## config.mk

```make
export PLATFORM = ihp-sg13g2
export DESIGN_NAME = imem_loader
export DESIGN_NICKNAME = d
export VERILOG_FILES = /design/src/rtl/imem_loader.sv
export SDC_FILE = /design/constraint.sdc
export NUM_CORES = 1
export LEC_CHECK = 0
export CAP_MARGIN = 0
export CORE_ASPECT_RATIO = 0.5
export CORE_MARGIN = 30
export CORE_UTILIZATION = 55
export DETAILED_ROUTE_END_ITERATION = 8
export DONT_BUFFER_PORTS = 1
export PLACE_DENSITY = 0.74
export SYNTH_ARGS = -nofsm -noshare
export SYNTH_HDL_FRONTEND = slang
export SYNTH_SLANG_ARGS = --single-unit
```

## constraint.sdc

```tcl
create_clock -name clk -period 2.15 [get_ports clk]
set_input_delay 0.645 -clock clk [delete_from_list [all_inputs] [get_ports clk]]
set_output_delay 0.645 -clock clk [all_outputs]
set_load 0.01 [all_outputs]
```

## src/rtl/imem_loader.sv

```systemverilog
// Byte-stream program loader: parses a framed image, assembles MSB-first words,
// writes them to instruction memory and releases the core once the checksum matches.
module imem_loader #(
    parameter int unsigned ADDR_W    = 8,
    parameter logic [7:0]  SYNC_BYTE = 8'hA5
) (
    input  logic              clk,
    input  logic              reset,
    input  logic              i_restart,
    input  logic [7:0]        i_rx_data,
    input  logic              i_rx_valid,
    output logic              o_rx_ready,
    output logic              o_im_we,
    output logic [31:0]       o_im_addr,
    output logic [31:0]       o_im_wd,
    output logic              o_cpu_hold,
    output logic              o_load_done,
    output logic              o_load_err,
    output logic [ADDR_W:0]   o_words_loaded
);

    localparam int unsigned MAX_WORDS = 2 ** ADDR_W;
    localparam int unsigned LEN_W     = 16;

    typedef enum logic [2:0] {
        S_IDLE   = 3'd0,
        S_LEN_HI = 3'd1,
        S_LEN_LO = 3'd2,
        S_DATA   = 3'd3,
        S_CSUM   = 3'd4,
        S_DONE   = 3'd5,
        S_ERR    = 3'd6
    } state_t;

    state_t              r_state;
    state_t              w_state_next;

    logic                r_rx_ready;
    logic                r_im_we;
    logic [31:0]         r_im_addr;
    logic [31:0]         r_im_wd;
    logic                r_cpu_hold;
    logic                r_load_done;
    logic                r_load_err;
    logic [ADDR_W:0]     r_words_loaded;

    logic [7:0]          r_len_hi;
    logic [LEN_W-1:0]    r_len;
    logic [7:0]          r_csum;
    logic [23:0]         r_sh;
    logic [1:0]          r_byte_idx;
    logic [ADDR_W-1:0]   r_word_idx;

    logic                w_xfer;
    logic [LEN_W-1:0]    w_len_full;
    logic                w_word_done;
    logic                w_last_word;
    logic                w_rx_ready_d;
    logic                w_cpu_hold_d;
    logic                w_load_done_d;
    logic                w_load_err_d;

    assign w_xfer      = i_rx_valid & r_rx_ready;
    assign w_len_full  = {r_len_hi, i_rx_data};
    assign w_word_done = w_xfer && (r_state == S_DATA) && (r_byte_idx == 2'd3);
    assign w_last_word = (LEN_W'(r_word_idx) + LEN_W'(1)) == r_len;

    // State register
    always_ff @(posedge clk or negedge reset) begin
        if (!reset) r_state <= S_IDLE;
        else        r_state <= w_state_next;
    end

    // Next-state logic; restart overrides any same-cycle transfer
    always_comb begin
        w_state_next = r_state;
        if (i_restart) begin
            w_state_next = S_IDLE;
        end else begin
            unique case (r_state)
                S_IDLE:   if (w_xfer && i_rx_data == SYNC_BYTE) w_state_next = S_LEN_HI;
                S_LEN_HI: if (w_xfer) w_state_next = S_LEN_LO;
                S_LEN_LO: if (w_xfer) begin
                    if (w_len_full > LEN_W'(MAX_WORDS)) w_state_next = S_ERR;
                    else if (w_len_full == '0)          w_state_next = S_CSUM;
                    else                                w_state_next = S_DATA;
                end
                S_DATA:   if (w_word_done && w_last_word) w_state_next = S_CSUM;
                S_CSUM:   if (w_xfer) w_state_next = (i_rx_data == r_csum) ? S_DONE : S_ERR;
                S_DONE:   w_state_next = S_DONE;
                S_ERR:    w_state_next = S_ERR;
                default:  w_state_next = S_IDLE;
            endcase
        end
    end

    // Status outputs decoded from the upcoming state, then registered
    always_comb begin
        w_rx_ready_d  = 1'b0;
        w_cpu_hold_d  = 1'b1;
        w_load_done_d = 1'b0;
        w_load_err_d  = 1'b0;
        if (!i_restart) begin
            unique case (w_state_next)
                S_IDLE, S_LEN_HI, S_LEN_LO, S_DATA, S_CSUM: w_rx_ready_d = 1'b1;
                S_DONE: begin
                    w_cpu_hold_d  = 1'b0;
                    w_load_done_d = 1'b1;
                end
                S_ERR:   w_load_err_d = 1'b1;
                default: w_rx_ready_d = 1'b0;
            endcase
        end
    end

    always_ff @(posedge clk or negedge reset) begin
        if (!reset) begin
            r_rx_ready  <= 1'b0;
            r_cpu_hold  <= 1'b1;
            r_load_done <= 1'b0;
            r_load_err  <= 1'b0;
        end else begin
            r_rx_ready  <= w_rx_ready_d;
            r_cpu_hold  <= w_cpu_hold_d;
            r_load_done <= w_load_done_d;
            r_load_err  <= w_load_err_d;
        end
    end

    // Frame datapath: length, checksum, word assembly and memory write port
    always_ff @(posedge clk or negedge reset) begin
        if (!reset) begin
            r_im_we        <= 1'b0;
            r_im_addr      <= '0;
            r_im_wd        <= '0;
            r_words_loaded <= '0;
            r_len_hi       <= '0;
            r_len          <= '0;
            r_csum         <= '0;
            r_sh           <= '0;
            r_byte_idx     <= '0;
            r_word_idx     <= '0;
        end else if (i_restart) begin
            r_im_we        <= 1'b0;
            r_im_addr      <= '0;
            r_im_wd        <= '0;
            r_words_loaded <= '0;
            r_byte_idx     <= '0;
            r_word_idx     <= '0;
        end else begin
            r_im_we <= 1'b0;
            if (w_xfer) begin
                unique case (r_state)
                    S_IDLE: if (i_rx_data == SYNC_BYTE) begin
                        r_csum         <= '0;
                        r_words_loaded <= '0;
                    end
                    S_LEN_HI: begin
                        r_len_hi <= i_rx_data;
                        r_csum   <= r_csum ^ i_rx_data;
                    end
                    S_LEN_LO: begin
                        r_len      <= w_len_full;
                        r_csum     <= r_csum ^ i_rx_data;
                        r_byte_idx <= '0;
                        r_word_idx <= '0;
                    end
                    S_DATA: begin
                        r_sh       <= {r_sh[15:0], i_rx_data};
                        r_csum     <= r_csum ^ i_rx_data;
                        r_byte_idx <= r_byte_idx + 2'd1;
                        if (r_byte_idx == 2'd3) begin
                            r_im_we        <= 1'b1;
                            r_im_wd        <= {r_sh, i_rx_data};
                            r_im_addr      <= 32'({r_word_idx, 2'b00});
                            r_word_idx     <= r_word_idx + ADDR_W'(1);
                            r_words_loaded <= r_words_loaded + (ADDR_W+1)'(1);
                        end
                    end
                    default: ;
                endcase
            end
        end
    end

    assign o_rx_ready     = r_rx_ready;
    assign o_im_we        = r_im_we;
    assign o_im_addr      = r_im_addr;
    assign o_im_wd        = r_im_wd;
    assign o_cpu_hold     = r_cpu_hold;
    assign o_load_done    = r_load_done;
    assign o_load_err     = r_load_err;
    assign o_words_loaded = r_words_loaded;

endmodule

```

==> impl_metrics.xml <==
<?xml version="1.0" encoding="UTF-8"?>
<metrics>
  <group name="layout">
    <metric name="postLayoutCoreUtil" unit="%">63.9</metric>
    <metric name="fraction_of_final_layout_cells_with_drive_strength_greater_than_1" unit="%">9.44</metric>
    <metric name="flow.area_growth_from_synthesis" unit="%">11.2</metric>
    <metric name="antenna_cells_inserted" unit="">0</metric>
    <metric name="final.fill_count" unit="">856</metric>
    <metric name="design.final.nets" unit="">613</metric>
  </group>
  <group name="power_and_ir_drop">
    <metric name="power.ir.vdd_worst" unit="V">0.00753</metric>
    <metric name="clock_power_share" unit="%">48.8</metric>
    <metric name="power.leakage" unit="nW">507</metric>
    <metric name="p_comb_share" unit="%">1.5</metric>
    <metric name="switching_share" unit="%">15.2</metric>
    <metric name="switchingPower" unit="W">0.000964</metric>
    <metric name="power_frac_seq" unit="%">49.7</metric>
    <metric name="p_int" unit="W">0.00538</metric>
    <metric name="power_density" unit="nW/um2">536</metric>
  </group>
  <group name="setup_path">
    <metric name="worstRegToRegCells" unit="">7</metric>
    <metric name="arrival" unit="ns">1.77</metric>
    <metric name="startpoint_type" unit="">flop</metric>
    <metric name="path_delay_family" unit="">simple AND/OR/NAND/NOR gates</metric>
    <metric name="timing.critical_path.slowest_stage_cell" unit="">sg13g2_dfrbpq_1</metric>
    <metric name="crit_path_end_kind" unit="">flop</metric>
    <metric name="critical-path-max-stage-delay" unit="ns">0.27</metric>
    <metric name="type_of_the_worst_setup_path" unit="">reg -&gt; reg</metric>
    <metric name="cp.required" unit="ns">2.37</metric>
    <metric name="critical_path.cell_chain" unit="">nand3_1, buf_1, nor2_1, o21ai_1, a221oi_1, nand4_1, a21oi_1</metric>
    <metric name="critical_path_buffer_and_inverter_count" unit="">1</metric>
    <metric name="logic_depth_of_the_worst_path_buffers_included" unit="">7</metric>
    <metric name="crit_path_max_fanout" unit="">8</metric>
  </group>
  <group name="sta">
    <metric name="finalClockSkew" unit="ns">0.00585</metric>
    <metric name="timing.setup.tns" unit="ns">0</metric>
    <metric name="finalSetupViolations" unit="">0</metric>
    <metric name="final_max_slew_viol_count" unit="">0</metric>
    <metric name="final.period_utilization" unit="%">72.0</metric>
    <metric name="finalHoldViolCount" unit="">0</metric>
    <metric name="grt_setup_unrepaired" unit="">false</metric>
    <metric name="worst_slew_pin_slew" unit="ns">0.455</metric>
    <metric name="fmax" unit="MHz">646</metric>
    <metric name="period_needed" unit="ns">1.55</metric>
    <metric name="fanout_violations" unit="">1</metric>
    <metric name="timing.max_slew.rel_slack" unit="%">81.8</metric>
  </group>
  <group name="clock_network">
    <metric name="clock_sink_count" unit="">123</metric>
    <metric name="cts_hold_repair.buffers" unit="">0</metric>
    <metric name="cts_buffer_depth" unit="">3</metric>
    <metric name="clk_latency" unit="ns">0.37</metric>
    <metric name="tritoncts.num_buffers" unit="">49</metric>
    <metric name="htree_levels" unit="">5</metric>
    <metric name="postCtsSetupRepairBufs" unit="">0</metric>
    <metric name="post_cts_resized" unit="">0</metric>
    <metric name="cts-root-buf" unit="">sg13g2_buf_8</metric>
    <metric name="clk_pin_slew_worst_paths" unit="ns">0.02</metric>
    <metric name="clock_tree_from_tritoncts" unit="">done</metric>
  </group>
  <group name="drt">
    <metric name="drcViolationCount" unit="">0</metric>
    <metric name="final_antenna_net_count" unit="">0</metric>
    <metric name="detail_route.iter0.violations" unit="">320</metric>
    <metric name="routed_wl" unit="um">19800</metric>
    <metric name="detail_route.vias_per_cell" unit="">6.83</metric>
    <metric name="vias" unit="">4124</metric>
    <metric name="avgRoutedWirePerCell" unit="um">32.8</metric>
    <metric name="detailed_routing_iteration_count_for_the_pre_antenna_repair_pass" unit="">7</metric>
  </group>
  <group name="synth">
    <metric name="synth_seq_area_share" unit="%">56.5</metric>
    <metric name="ys_ff_latch" unit="">123</metric>
    <metric name="yosys_warnings" unit="">1</metric>
    <metric name="synthesized_area_per_cell" unit="um2">18.8</metric>
    <metric name="syn_area" unit="um2">10700</metric>
    <metric name="yosys.cell_types.count" unit="">33</metric>
    <metric name="synth_cells" unit="">568</metric>
  </group>
  <group name="worst_hold_path">
    <metric name="min_delay_path_depth" unit="">2</metric>
    <metric name="hold_path.class" unit="">reg -&gt; reg</metric>
  </group>
  <group name="die">
    <metric name="placement_rows" unit="">25</metric>
    <metric name="chipWidth" unit="um">257</metric>
    <metric name="io_pins" unit="">90</metric>
    <metric name="floorplan.die_area" unit="um2">40700</metric>
    <metric name="fp.dieH" unit="um">158</metric>
    <metric name="floorplan.initialDensity" unit="%">57.5</metric>
    <metric name="tapCellCount" unit="">0</metric>
    <metric name="floorplan.core_area" unit="um2">18600</metric>
  </group>
  <group name="run_status">
    <metric name="status" unit="">finished, violations left</metric>
    <metric name="failed_checks" unit="">max-fanout violations</metric>
  </group>
  <group name="grt">
    <metric name="track_usage" unit="%">6.36</metric>
    <metric name="initial_antenna_violation_count" unit="">0</metric>
    <metric name="grt_overflow" unit="">0</metric>
    <metric name="pin_count_of_the_biggest_net_entering_global_routing" unit="">124</metric>
    <metric name="grt_pass1_wl" unit="um">30200</metric>
    <metric name="first_global_vias" unit="">4168</metric>
  </group>
  <group name="placed_design">
    <metric name="globalplace.congestion" unit="">0.510</metric>
    <metric name="buffer_ports.inserted" unit="">0</metric>
    <metric name="detailedPlacementHpwl" unit="um">14000</metric>
  </group>
  <group name="job">
    <metric name="timing.max_cap.violations" unit="">0</metric>
  </group>
</metrics>
## through the flow
step / area, um2 / hold slack, ns / setup slack, ns / power (W) / std cells
finish: 11900 / 0.300 / 0.602 / 0.00635 / 604
global route: 11900 / 0.317 / 0.470 / 0.00648 / 604
CTS: 11900 / 0.304 / 0.635 / 0.00635 / 604
detailed placement: 10300 / 0.296 / 0.300 / 0.00327 / 550
global placement: 10300 / 0.285 / 0.341 / 0.00326 / 550
floorplan: 10800 / 0.270 / 0.445 / 0.00327 / 591
## logic make-up (layout without fill, tap and decap cells)
family	after synthesis	in the layout	share of synthesized area, %
xor+xnor	11	11	1.50
compound gates	126	126	12.0
buf+inv	124	137	9.55
other cells	1	24	0.0681
mux	47	47	8.00
simple gates	136	136	12.4
flops	123	123	56.5
## cells in the mapped netlist
library cell	count	area, um2
sg13g2_or4_1	5	72.6
sg13g2_xor2_1	7	102
sg13g2_or3_1	1	12.7
sg13g2_mux2_1	47	853
sg13g2_dfrbpq_1	123	6030
sg13g2_buf_2	15	136
sg13g2_buf_8	7	165
sg13g2_a21oi_1	19	172
sg13g2_nand3b_1	3	38.1
sg13g2_nand2_1	18	131
sg13g2_nor2_1	16	116
sg13g2_xnor2_1	4	58.1
sg13g2_buf_4	10	145
sg13g2_and2_1	6	54.4
sg13g2_o21ai_1	52	472
sg13g2_nor4_2	2	43.5
sg13g2_buf_1	39	283
sg13g2_nor2_2	1	10.9
sg13g2_nor4_1	9	98.0
sg13g2_a22oi_1	41	445
sg13g2_nor3_2	2	32.7
sg13g2_nand4_1	6	65.3
sg13g2_or2_1	5	45.4
sg13g2_nand3_1	13	118
sg13g2_and3_1	5	63.5
sg13g2_tielo	1	7.26
sg13g2_and4_1	3	43.5
sg13g2_nor2b_1	8	72.6
sg13g2_nor3_1	16	145
sg13g2_inv_1	53	288
sg13g2_nand2b_1	17	154
sg13g2_a21o_1	8	102
sg13g2_a221oi_1	6	87.1
## area by class of cell
| cell class | instances | area (um2) | share of cell area, % |
|---|---|---|---|
| clock buffers | 49 | 1500 | 12.7 |
| clock inverters | 5 | 27.2 | 0.230 |
| inverters | 53 | 288 | 2.43 |
| multi-input cells | 320 | 3610 | 30.4 |
| flip-flops and latches | 123 | 6030 | 50.8 |
| tie cells | 24 | 174 | 1.47 |
| repair buffers | 30 | 223 | 1.88 |
## final timing paths
| kind | from | endpoint | slack (ns) |
|---|---|---|---|
| setup / recovery | r_word_idx[2] | o_cpu_hold | 0.60 |
| hold / removal | r_csum[4] | r_csum[4] | 0.30 |
| setup reg to reg | r_word_idx[2] | o_cpu_hold | 0.60 |
| hold reg to reg | r_csum[4] | r_csum[4] | 0.30 |
| max in group asynchronous | reset | o_im_addr[5] | 1.64 |
| min in group asynchronous | reset | r_sh[21] | 0.39 |
## layer usage
layer   vias to the layer above  track usage (%)  wire length (um)
Metal5                        -                0                48
Metal4                        4           0.0831               432
Metal3                       86             10.2              8840
Metal2                     1950             15.6             10500
Metal1                     2084                -                 -
## power by group through the flow
stage	clock network, W	registers (W)	logic, W
6_report	0.00310	0.00315	0.0000941
5_1_grt	0.00322	0.00316	0.000104
4_1_cts	0.00310	0.00315	0.0000895
3_5_place_dp	0	0.00318	0.0000891
3_3_place_gp	0	0.00318	0.0000861
2_1_floorplan	0	0.00317	0.000100
## worst min-delay path: stages (launching register included)
cell             delay, ns
sg13g2_dfrbpq_1       0.18
sg13g2_nand2_1        0.04
sg13g2_o21ai_1        0.04
## sequential cells by signal (all words and copies together), names as in the netlist, 2 cells and up
name and flops:
o_im_addr 8, o_im_wd 32, o_words_loaded 9, r_byte_idx 2
r_csum 8, r_len 16, r_len_hi 8, r_sh 24
r_state 3, r_word_idx 8
## cell usage in the layout, fill, tap and decap left out, types with 4 or more instances in the layout
master           synthesis  final
sg13g2_nor4_1            9      9
sg13g2_buf_8             7     33
sg13g2_nor2b_1           8      8
sg13g2_or4_1             5      5
sg13g2_a22oi_1          41     41
sg13g2_a21oi_1          19     19
sg13g2_nor2_1           16     16
sg13g2_nand4_1           6      6
sg13g2_mux2_1           47     47
sg13g2_nand2_1          18     18
sg13g2_o21ai_1          52     52
sg13g2_xor2_1            7      7
sg13g2_buf_16            0     16
sg13g2_inv_1            53     58
sg13g2_or2_1             5      5
sg13g2_nor3_1           16     16
sg13g2_a21o_1            8      8
sg13g2_and2_1            6      6
sg13g2_buf_1            39     27
sg13g2_and3_1            5      5
sg13g2_xnor2_1           4      4
sg13g2_a221oi_1          6      6
sg13g2_nand3_1          13     13
sg13g2_nand2b_1         17     17
sg13g2_tielo             1     24
sg13g2_dfrbpq_1        123    123
(Power assumes the default switching activity.)
